## src/rtl/pcgen.sv

```systemverilog
// PC generator: issues one fetch PC at a time to the IFU, follows the IFU's
// returned PC (+4), and handles redirects with a registered flush pulse.
// Optional performance counters are built when PCGEN_PERF_EN is defined.

package offnariscv_pkg;
   localparam int XLEN = 32;
endpackage

module pcgen #(
   parameter int              XLEN         = offnariscv_pkg::XLEN,
   parameter logic [XLEN-1:0] RESET_VECTOR = XLEN'(32'h8000_0000)
) (
   input  logic            clk,
   input  logic            rst,
   output logic [XLEN-1:0] next_pc_tdata,
   output logic            next_pc_tvalid,
   input  logic            next_pc_tready,
   input  logic [XLEN-1:0] current_pc_tdata,
   input  logic            current_pc_tvalid,
   output logic            current_pc_tready,
   input  logic [XLEN-1:0] redirect_tdata,
   input  logic            redirect_tvalid,
   output logic            invalidate,
   output logic [63:0]     perf_issued,
   output logic [63:0]     perf_redirects
);

   typedef enum logic [1:0] {
      RESET = 2'd0,
      ISSUE = 2'd1,
      WAIT  = 2'd2,
      FLUSH = 2'd3
   } state_t;

   state_t          state_q, state_d;
   logic [XLEN-1:0] pc_reg, pc_d;
   logic            invalidate_q;
   logic            issue_fire;
   logic            return_fire;
   logic            redirect_take;

   assign issue_fire    = next_pc_tvalid && next_pc_tready;
   assign return_fire   = current_pc_tvalid && current_pc_tready;
   assign redirect_take = redirect_tvalid && (state_q != RESET);

   always_ff @(posedge clk) begin
      if (rst) begin
         state_q      <= RESET;
         pc_reg       <= RESET_VECTOR;
         invalidate_q <= 1'b0;
      end else begin
         state_q      <= state_d;
         pc_reg       <= pc_d;
         invalidate_q <= (state_d == FLUSH);
      end
   end

   // A redirect overrides any handshake in the same cycle; a returned PC
   // only counts while actually waiting for it, otherwise it is a stale beat.
   always_comb begin
      state_d = state_q;
      pc_d    = pc_reg;
      if (redirect_take) begin
         state_d = FLUSH;
         pc_d    = redirect_tdata & ~XLEN'(3);
      end else begin
         unique case (state_q)
            RESET: state_d = ISSUE;
            ISSUE: if (issue_fire) state_d = WAIT;
            WAIT: begin
               if (return_fire) begin
                  state_d = ISSUE;
                  pc_d    = current_pc_tdata + XLEN'(4);
               end
            end
            FLUSH: state_d = ISSUE;
            default: state_d = RESET;
         endcase
      end
   end

   always_comb begin
      next_pc_tvalid    = (state_q == ISSUE);
      next_pc_tdata     = pc_reg;
      current_pc_tready = (state_q != RESET);
      invalidate        = invalidate_q;
   end

`ifdef PCGEN_PERF_EN
   logic [63:0] issued_cnt;
   logic [63:0] redirect_cnt;

   always_ff @(posedge clk) begin
      if (rst) begin
         issued_cnt   <= 64'd0;
         redirect_cnt <= 64'd0;
      end else begin
         if (issue_fire)    issued_cnt   <= issued_cnt + 64'd1;
         if (redirect_take) redirect_cnt <= redirect_cnt + 64'd1;
      end
   end

   assign perf_issued    = issued_cnt;
   assign perf_redirects = redirect_cnt;
`else
   assign perf_issued    = 64'd0;
   assign perf_redirects = 64'd0;
`endif

endmodule

```

## config.mk

```make
export PLATFORM = ihp-sg13g2
export DESIGN_NAME = pcgen
export DESIGN_NICKNAME = d
export VERILOG_FILES = /design/src/rtl/pcgen.sv
export SDC_FILE = /design/constraint.sdc
export NUM_CORES = 1
export LEC_CHECK = 0
export BUFFER_PORTS_ARGS = -buffer_cell sg13g2_buf_1
export CAP_MARGIN = 5
export CORE_MARGIN = 17
export CORE_UTILIZATION = 30
export CTS_CLUSTER_DIAMETER = 30
export CTS_CLUSTER_SIZE = 7
export DETAILED_ROUTE_END_ITERATION = 6
export PLACE_DENSITY = 0.68
export SLEW_MARGIN = 30
export SYNTH_ARGS = -nofsm -noshare
export SYNTH_HDL_FRONTEND = slang
export SYNTH_SLANG_ARGS = --single-unit
```

## constraint.sdc

```tcl
create_clock -name clk -period 2.8 [get_ports clk]
set_clock_uncertainty 0.15 [all_clocks]
set_input_delay 0.14 -clock clk [delete_from_list [all_inputs] [get_ports clk]]
set_output_delay 0.14 -clock clk [all_outputs]
set_load 0.005 [all_outputs]
```

==> metrics.md, run 1 <==
| Metric | Value |
|---|---|
| Die Area | `approximately 29000 um2` |
| P&R area growth vs syn | `21.4%` |
| GRT Residual Overflow | `0` |
| Vias in the first global route | `between 3k and 4k` |
| Final wirelength | `16.2 mm` |
| Crit-path max FO | `8` |
| Port Buffer Count | `101` |
| Leak | `around 720 nW` |
| CTS tree | `done` |
| WL per Instance | `26.1 um` |
| VDD IR-drop max | `around 0.0037 V` |
| Mean post-synth cell area | `~12 um2` |
| Die width | `approximately 170 um` |
| Initial Util | `a little under a third` |
| Final Hold Fails | `0` |
| Initial antenna violation count | `0` |
| CP max-delay cell | `nand4_1` |
| # rows | `35` |
| Core area | `18100 um2` |
| # Taps | `0` |
| Via count | `between 3k and 4k` |
| Final core occ | `between 30% and 40%` |
| Worst setup EP type | `register` |
| Worst Setup Start Kind | `input port` |
| Setup_tns | `0 ps` |
| Post-Synthesis Cells | `approximately 460` |
| Final setup vio count | `0` |
| CTS Sinks | `35` |
| Final cell count without fillers | `~620` |
| Worst Tran Pin Value | `a little under 500 ps` |
| Worst-Skew Late Latency | `about 230 ps` |
| First-pass GRT wire length | `about 24 mm` |
| Cell family with the largest share of critical-path delay | `buffers and inverters` |
| Max-cap violations | `0` |
| CTS root buf | `buf_4` |
| Number of DRC markers in iteration 0 | `between 150 and 200` |
| Ys Warns | `1` |
| Pin count of the biggest net entering global routing | `9` |
| # DRC | `0` |
| First-pass DRT Iterations | `4` |
| Worst Path Arrival | `slightly below 2000 ps` |
| Status | `completed` |
| Antenna viol nets, final | `0` |
| Synthesized cell area | `between 5000 and 6000 um2` |
| Max Fclk | `roughly 510 MHz` |
| Worst hold path class | `input port to register` |
| Critical Path RT | `approximately 2800 ps` |
| GP Congestion | `0.604` |
| Post-DP HPWL | `between 10 and 15 mm` |
| Fin. max-slew vios | `0` |
| Placed cells | `about 600` |
| Pwr Density | `between 150 and 200 nW/um2` |
| Final nets | `around 680` |
| Final Critical Period | `about 2000 ps` |
| Final period util | `a little over two thirds` |
| Antenna diodes | `0` |
| Die Height | `approximately 170 um` |
| Yosys cell types | `36` |
| Seq/Total Area, Yosys | `30.3%` |
| RSZ-0062 raised after global routing | `false` |
| Overall routing resource usage | `between 7 and 8%` |
| CP Buf/Inv Count | `3` |
| Worst slew margin | `~81%` |
| CP max stage delay | `430 ps` |
| Vias per cell | `5.12` |
| Cell repeated most along the worst path | `dlygate4sd3_1` |
| Fraction of layout cells with a size suffix above 1 | `~2.1%` |
| Max-fanout violation count | `0` |
| Clock transition at the registers of the reported paths | `50 ps` |
| H-tree depth | `3` |
| CTS resizes | `0` |
| Setup CP Type | `input port to register` |
| I/O Pins | `around 230` |
| Final hold slack | `9.46 ps` |
| Flops & latches, synth | `35` |
| CTS Buf Count | `9` |
| Critical Path, Cell by Cell | `dlygate4sd3_1 > buf_1 > and4_2 > nand4_1 > o21ai_1 > nand3b_1 > dlygate4sd3_1` |
| Maximum clock insertion buffer count | `2` |
-- cell type report --
cell class | count | area [um2]
multi-input cells | 239 | 2540
fillers | 1201 | 11200
flip-flops and latches | 35 | 1710
clock inverters | 5 | 27.2
tie cells | 163 | 1180
inverters | 19 | 103
clock buffers | 9 | 131
repair buffers | 148 | 1180
-- metrics by stage --
stage / power [mW] / setup slack [ps] / instance area, um2
final: 1.18 / 831 / 6880
after global routing: 1.23 / 720 / 6880
after CTS: 1.17 / 852 / 6880
after detailed placement: 0.904 / 1130 / 6520
after global placement: 0.899 / 1160 / 6520
after floorplan: 0.866 / 1590 / 6840
-- registers in the layout (all words and copies together), names as in the netlist --
name           cells
next_pc_tdata     32
state_q            2
invalidate         1
-- synth_stat cells --
master | instances | area, um2
nor2_1 | 4 | 29.0
and3_1 | 5 | 63.5
a221oi_1 | 2 | 29.0
mux2_1 | 3 | 54.4
inv_1 | 19 | 103
a21oi_1 | 15 | 136
xnor2_1 | 6 | 87.1
nand2b_1 | 3 | 27.2
a22oi_1 | 8 | 86.8
nor2b_1 | 4 | 36.3
or3_1 | 4 | 50.8
and4_1 | 6 | 87.1
nor2_2 | 1 | 10.9
buf_1 | 146 | 1060
nand4_1 | 13 | 142
or4_1 | 13 | 189
dfrbpq_1 | 35 | 1710
nand3b_1 | 3 | 38.1
buf_4 | 7 | 102
buf_16 | 1 | 45.4
nor4_1 | 13 | 142
buf_2 | 5 | 45.4
nor4_2 | 1 | 21.8
and4_2 | 1 | 16.3
tielo | 1 | 7.26
tiehi | 1 | 7.26
buf_8 | 2 | 47.2
and2_1 | 6 | 54.4
or2_1 | 1 | 9.07
xor2_1 | 3 | 43.5
nand2_1 | 9 | 65.3
nand3_1 | 65 | 590
nor3_1 | 5 | 45.4
o21ai_1 | 25 | 227
a21o_1 | 19 | 241
or3_2 | 1 | 14.5
-- cell families after synthesis --
family                 Yosys count  share of synthesized area, %
buffers and inverters          180                          24.7
other                            2                         0.256
XOR/XNOR                         9                          2.30
multiplexers                     3                         0.960
flip-flops                      35                          30.3
AND/OR/NAND/NOR                158                          28.8
AO/OA/AOI/OAI                   69                          12.7
-- placed cells by master, fill, tap and decap left out, types with 2 or more instances in the layout --
cell type,n
dfrbpq_1,35
buf_1,136
and4_1,6
nand2_1,9
nor2b_1,4
tiehi,35
and2_1,6
a22oi_1,8
nand3_1,65
xnor2_1,6
o21ai_1,25
nand2b_1,3
nor3_1,5
inv_1,24
tielo,128
a221oi_1,2
nor2_1,4
dlygate4sd3_1,12
and3_1,5
or4_1,13
mux2_1,3
nor4_1,13
or3_1,4
a21oi_1,15
nand3b_1,3
nand4_1,13
xor2_1,3
buf_4,9
a21o_1,19
-- per-layer routing --
metal,share of wire (%),global-route usage [%],up-vias,routed length [um]
Metal4,2.3,0.185,0,375
Metal5,0,0,-,0
Metal2,51,17.7,1444,8240
Metal3,47,11.6,75,7530
Metal1,-,-,1647,-
-- path summary, 6_finish.rpt --
check / start / depth (start not counted) / slack [ps] / to
max: current_pc_tdata[14] / 7 / 830 / next_pc_tdata[31]
min: current_pc_tdata[17] / 3 / 9 / next_pc_tdata[17]
max reg2reg: state_q[1] / 6 / 1040 / next_pc_tdata[31]
min reg2reg: next_pc_tdata[10] / 2 / 190 / next_pc_tdata[10]
-- worst reg2reg max path, stage delays in order (launching register included) --
cell and delay (ps):
dfrbpq_1 250, nand3b_1 310, buf_1 200, and2_1 130
a221oi_1 140, nand3b_1 100, dlygate4sd3_1 390
-- power breakdown --
group          switching, mW  total (mW)  internal (mW)
clock                  0.136       0.260          0.123
sequential            0.0112       0.723          0.712
combinational          0.125       0.196         0.0713
-- what timing repair did --
action                                  in CTS  in global routing
setup buffers                                0                  0
hold buffers                                12                  0
endpoints found under the hold margin       11                  0
endpoints found under the setup margin       0                  0
Power figures use the tool's default switching activity.
==> run 2, diff against run 1 <==
ABC_AREA = 1   (was not set)
PLACE_DENSITY = 0.72   (was 0.68)
clock period = 1.95 ns   (was 2.8 ns; I/O delays follow)
==> run 2 against run 1 <==
  * Routed wire length shrank 15%
  * Total power is 48% higher
  * Core utilization rose by 8.5 points
  * Non-clock buffer count is 38 higher
  * Combinational power is 68% higher
  * Register-to-register slack worse by 890 ps
  * Count of clock-buffer cells in the layout is the same
  * Global-route usage is 0.18 points lower
  * Largest power group unchanged
  * Highest routed layer unchanged
==> metrics.md, run 2 <==
| Metric | Value |
|---|---|
| Fraction of layout cells with a size suffix above 1 | `4.81%` |
| VDD IR-drop max | `between 0.003 and 0.004 V` |
| Number of DRC markers in iteration 0 | `117` |
| Worst setup EP type | `register` |
| Synthesized cell area | `around 4500 um2` |
| Ys Warns | `1` |
| CTS Buf Count | `9` |
| Max FFs per register | `32` |
| Pwr Density | `between 200 and 300 nW/um2` |
| # DRC | `0` |
| Antenna viol nets, final | `0` |
| GRT Residual Overflow | `0` |
| Pin count of the biggest net entering global routing | `9` |
| Core area | `about 14000 um2` |
| # Taps | `0` |
| Critical Path, Cell by Cell | `buf_1 > inv_2 > nor3_2 > nand4_1 > nor3_2 > nand4_1 > nor3_2 > nand4_1 > nor3_2 > nand4_1 > nor3_2 > buf_1 > nand3_1 > nand2b_1 > nand3_1 > a21oi_1` |
| CP max-delay cell | `nand4_1` |
| Final core occ | `~47%` |
| Worst R2R End | `next_pc_tdata[8]` |
| H-tree depth | `3` |
| First-pass GRT wire length | `a little under 20 mm` |
| Cell family with the largest share of critical-path delay | `simple AND/OR/NAND/NOR gates` |
| Most used DFF post-synth | `dfrbpq_1` |
| Critical Path RT | `between 1500 and 2000 ps` |
| I/O Pins | `232` |
| Overall routing resource usage | `7.02%` |
| Worst slew margin | `about nine tenths` |
| Final Hold Fails | `0` |
| Initial Util | `31.5%` |
| Final period util | `96.0%` |
| Synth top area share | `a little under two fifths` |
| Final hold slack | `around 8.6 ps` |
| Initial antenna violation count | `0` |
| CTS tree | `done` |
| FF-to-FF Start | `state_q[1]` |
| Worst hold path class | `input port to register` |
| Setup_tns | `0 ps` |
| Most frequent cells in the layout | `buf_1, tielo, dlygate4sd3_1` |
| Final wirelength | `between 10 and 15 mm` |
| Crit-path max FO | `4` |
| Maximum clock insertion buffer count | `2` |
| First-pass DRT Iterations | `4` |
| RSZ-0062 raised after global routing | `true` |
| Final setup vio count | `0` |
| Area contributors post-synth | `dfrbpq_1, buf_1, a22oi_1` |
| Mean post-synth cell area | `roughly 12 um2` |
| Most common cell after layout, fill and taps aside | `buf_1` |
| Worst Tran Pin Value | `around 200 ps` |
| Crit path from | `current_pc_tdata[5]` |
| Area of the multi-input gates | `1590 um2` |
| Via count | `approximately 2.5k` |
| Cell repeated most along the worst path | `nor3_2` |
| Worst Setup Start Kind | `input port` |
| Worst slack at placement | `-195 ps` |
| Port Buffer Count | `~100` |
| Reg2Reg Depth | `10` |
| Final worst slack | `78.6 ps` |
| Flop-to-flop setup slack | `~150 ps` |
| Worst-Skew Late Latency | `220 ps` |
| GP Congestion | `a little under 0.6` |
| Seq/Total Area, Yosys | `37.9%` |
| Antenna diodes | `0` |
| Worst path depth | `16` |
| Worst Path Arrival | `between 1500 and 2000 ps` |
| Vias per cell | `between 4 and 5` |
| Die Height | `157 um` |
| Synth area leader | `dfrbpq_1` |
| P&R area growth vs syn | `47.6%` |
| CTS Sinks | `35` |
| Post-Synthesis Cells | `between 300 and 400` |
| Leak | `approximately 510 nW` |
| Clock transition at the registers of the reported paths | `40 ps` |
| CP max stage delay | `160 ps` |
| Setup crit end | `next_pc_tdata[28]` |
| # rows | `31` |
| Fin. max-slew vios | `0` |
| Max Fclk | `about 530 MHz` |
| Status | `completed` |
| WL per Instance | `22.7 um` |
| Die width | `about 160 um` |
| Cell with the most instances after synthesis | `buf_1` |
| CP Buf/Inv Count | `3` |
| Post-DP HPWL | `between 10 and 15 mm` |
| Die Area | `24600 um2` |
| Yosys cell types | `20` |
| Layout filler cell count | `approximately 900` |
| Top post-synthesis cells by count | `buf_1, inv_1, dfrbpq_1, a21oi_1, a22oi_1` |
| Max-fanout violation count | `0` |
| Setup CP Type | `input port to register` |
| Flops & latches, synth | `35` |
| Final Critical Period | `1870 ps` |
| Register area | `1710 um2` |
| Max-cap violations | `0` |
| CTS root buf | `buf_4` |
| Final nets | `roughly 670` |
| Vias in the first global route | `2745` |
[run 2: cell types whose count changed in the layout (fill, tap and decap cells not counted), sizes merged, moves of 12 or more]
cell / change
a21o: -19
nor2: +12
nor4: -14
a21oi: +17
inv: +18
o21ai: -16
or4: -13
dlygate4sd3: +33
nand3: -42
a22oi: +20
nand2: +15
[run 2: worst register-to-register path, delay by kind of cell, from the launching register on]
kind                   cells  stage delay, ps
AOI/OAI and AO/OA          2             170
buffers and inverters      5             900
DFF                        1             180
and+or+nand+nor            3             280
[run 2: kinds of logic after synthesis]
logic type             after synthesis  synth area share [%]
buffers and inverters              177                  26.9
AND/OR/NAND/NOR                     97                  19.2
AO/OA/AOI/OAI                       71                  15.6
flip-flops                          35                  37.9
other                                2                 0.321
[run 2: how the worst min path moves through the flow]
| stage | startpoint | endpoint | cells after the start |
|---|---|---|---|
| after floorplan | current_pc_tdata[0] | next_pc_tdata[0] | 2 |
| after global placement | current_pc_tdata[1] | next_pc_tdata[1] | 3 |
| after detailed placement | current_pc_tdata[1] | next_pc_tdata[1] | 3 |
| after CTS | current_pc_tdata[29] | next_pc_tdata[29] | 4 |
| after global routing | current_pc_tdata[17] | next_pc_tdata[17] | 3 |
| final | current_pc_tdata[3] | next_pc_tdata[3] | 4 |
[run 2: cell type report]
type                    count  share of cell area, %
tie cells                 163                   17.7
clock inverters             5                  0.408
clock buffers               9                   1.96
flip-flops and latches     35                   25.7
inverters                  37                   3.10
repair buffers            186                   27.3
multi-input cells         168                   23.8
[run 2: repair_timing]
action / in CTS / in global routing
hold buffers: 44 / 1
setup endpoints to repair: 0 / 10
hold endpoints to repair: 34 / 1
gates resized for setup: 0 / 12
setup buffers: 0 / 1
[run 2: per-layer routing]
metal   global-route usage [%]  routed length, um  part of all wire [%]
Metal2                    17.8               7890                    58
Metal3                    11.0               5640                    41
Metal4                       0                159                   1.2
Metal5                       0                  0                     0
[run 2: per-stage QoR]
step           power, mW  cell area, um2  cells
6_report            1.75            6670    603
3_5_place_dp        1.32            5700    543
4_1_cts             1.74            6580    601
5_1_grt             1.83            6670    603
3_3_place_gp        1.31            5700    543
2_1_floorplan       1.25            5700    543
[run 2: power by group]
group | total, mW | internal (mW) | switching [mW]
registers | 1.06 | 1.04 | 0.0188
logic | 0.330 | 0.151 | 0.180
clock network | 0.354 | 0.177 | 0.177
total | 1.75 | 1.37 | 0.375
==> run 3, diff against run 2 <==
PLACE_DENSITY = 0.74   (was 0.72)
clock period = 1.5 ns   (was 1.95 ns; I/O delays follow)
==> run 3 against run 2 <==
  * Sequential power up 30%
  * Highest routed layer unchanged
  * Core utilization is 2.0 points higher
  * Hold slack improved by 11 ps
  * Via count is 5.4% higher
  * Count of clock-buffer cells in the layout did not move
  * Flip-flop and latch count did not move
  * The run now ends with setup timing unresolved
  * Combinational power rose by 38%
==> metrics.md, run 3 (same netlist as run 2, synthesis figures left out) <==
| Metric | Value |
|---|---|
| Status | `finished, violations left` |
| Failing checks | `setup timing` |
| H-tree depth | `3` |
| Fin. max-slew vios | `0` |
| Pin count of the biggest net entering global routing | `9` |
| # rows | `31` |
| Flop-to-flop setup slack | `around 80 ps` |
| Final wirelength | `about 14 mm` |
| Maximum clock insertion buffer count | `2` |
| Most common cell after layout, fill and taps aside | `buf_1` |
| Worst hold path class | `input port to register` |
| Worst Path Arrival | `1860 ps` |
| Final Hold Fails | `0` |
| Global routing usage on Metal2 | `19.8%` |
| Part of the power in registers | `about three fifths` |
| CTS Sinks | `35` |
| Cell family with the largest share of critical-path delay | `simple AND/OR/NAND/NOR gates` |
| WL per Instance | `23.1 um` |
| Crit-path max FO | `3` |
| Final setup vio count | `12` |
| GP Congestion | `0.604` |
| CTS tree | `done` |
| # DRC | `0` |
| Placed cells | `about 550` |
| Final Critical Period | `approximately 1900 ps` |
| Pwr Density | `approximately 330 nW/um2` |
| Worst-Skew Late Latency | `between 200 and 250 ps` |
| Die Height | `between 150 and 200 um` |
| Final worst slack | `-408 ps` |
| Vias in the first global route | `approximately 2.8k` |
| GRT Metal3 Usage | `between 10% and 20%` |
| Antenna viol nets, final | `0` |
| Worst setup EP type | `register` |
| CP max-delay cell | `nand3_1` |
| Final nets | `694` |
| Critical Path, Cell by Cell | `buf_16 > nand2_2 > nor3_2 > nand4_1 > nor3_2 > nand4_1 > nor3_2 > nand4_1 > nor3_2 > buf_1 > nand3_1 > nor3_2 > nand3_1 > buf_1 > buf_1 > nand3_1 > a21oi_1` |
| Worst slew margin | `roughly 93%` |
| CTS root buf | `buf_4` |
| CTS Buf Count | `9` |
| Max FFs per register | `32` |
| CP Buf/Inv Count | `4` |
| Post-DP HPWL | `roughly 12 mm` |
| Leak | `~500 nW` |
| VDD IR-drop max | `0.00555 V` |
| Die Area | `24600 um2` |
| GRT Max-Usage Layer | `Metal2` |
| First-pass GRT wire length | `20.3 mm` |
| Critical Path RT | `around 1500 ps` |
| Clock transition at the registers of the reported paths | `roughly 40 ps` |
| CP max stage delay | `180 ps` |
| # Taps | `0` |
| Max Fclk | `524 MHz` |
| Via count | `2684` |
| Internal power | `approximately 1.8 mW` |
| Switching Share | `roughly 22%` |
| Initial Util | `between 30% and 40%` |
| Most frequent cells in the layout | `buf_1, tielo, dlygate4sd3_1` |
| Worst Setup Start Kind | `input port` |
| Core area | `between 10000 and 15000 um2` |
| NetSw | `approximately 0.50 mW` |
| Logic pwr share | `between 10% and 20%` |
| Die width | `about 160 um` |
| P&R area growth vs syn | `53.9%` |
| Antenna diodes | `0` |
| Routed wl Metal3 | `about 5.7 mm` |
| Overall routing resource usage | `between 7 and 8%` |
| Cell repeated most along the worst path | `nor3_2` |
| Metal4 wire length | `roughly 280 um` |
| Initial antenna violation count | `0` |
| I/O Pins | `about 230` |
| Max-fanout violation count | `0` |
| Number of DRC markers in iteration 0 | `about 150` |
| Fraction of layout cells with a size suffix above 1 | `6.85%` |
| Metal2 Routed Length | `approximately 8.5 mm` |
| Final cell count without fillers | `around 630` |
| Clock Power Share | `20.2%` |
| Vias per cell | `4.27` |
| RSZ-0062 raised after global routing | `true` |
| Setup CP Type | `input port to register` |
| Max-cap violations | `0` |
| Worst Tran Pin Value | `about 180 ps` |
| Worst slack at placement | `-650 ps` |
| GRT Residual Overflow | `0` |
| Port Buffer Count | `~100` |
| Metal4 Usage GRT | `less than 1%` |
| First-pass DRT Iterations | `4` |
| Final period util | `127%` |
## run 3: cell count changes in the layout (fill, tap and decap cells not counted), sizes merged
| cell | change |
|---|---|
| buf | +19 |
| dlygate4sd3 | +6 |
## run 3: power groups by stage
stage          Combinational [mW]  Sequential [mW]  Clock (mW)
4_1_cts                     0.423             1.38       0.495
6_report                    0.454             1.38       0.465
3_3_place_gp                0.324             1.39           0
3_5_place_dp                0.334             1.39           0
5_1_grt                     0.505             1.38       0.531
2_1_floorplan               0.240             1.39           0
## run 3: layout make-up
cell class,count,area (um2)
Timing Repair Buffer,211,2090
Inverter,37,212
Fill cell,882,7380
Tie cell,163,1180
Sequential cell,35,1710
Clock buffer,9,131
Multi-Input combinational cell,168,1610
Clock inverter,5,27.2
## run 3: metal layers
metal	part of all wire, %	vias up
Metal3	40	57
Metal5	0	-
Metal4	2.0	0
Metal1	-	1488
Metal2	58	1139
## run 3: final timing paths
path | from | depth (start not counted) | to
max | current_pc_tdata[3] | 17 | next_pc_tdata[26]
min | current_pc_tdata[21] | 4 | next_pc_tdata[21]
max reg2reg | state_q[1] | 8 | next_pc_tdata[30]
min reg2reg | next_pc_tdata[23] | 2 | next_pc_tdata[23]
## run 3: worst reg2reg max path: cells and delay by family (launching register included)
| family | cells | stage delay [ps] |
|---|---|---|
| buffers and inverters | 4 | 570 |
| AO/OA/AOI/OAI | 2 | 200 |
| AND/OR/NAND/NOR | 2 | 180 |
| flip-flops | 1 | 180 |
## run 3: repair_timing
action | CTS | global route
cloned | 0 | 0
hold endpoints to repair | 34 | 0
pin swaps | 7 | 14
setup buffers | 3 | 8
endpoints found under the setup margin | 11 | 21
gates resized for setup | 8 | 12
hold buffers | 51 | 0
## run 3: per-stage QoR
step / setup TNS, ps / hold WS, ps / utilization (%) / total power, mW / area, um2
after floorplan: -4560 / 23.7 / - / 1.63 / 5700
after global placement: -5520 / 85.9 / 40.5 / 1.71 / 5810
after detailed placement: -6190 / 94.6 / 40.5 / 1.73 / 5810
after CTS: -2390 / 0.591 / 48.0 / 2.30 / 6880
final: -3000 / 19.3 / 48.5 / 2.30 / 6960
after global routing: -5190 / 13.0 / 48.5 / 2.42 / 6960
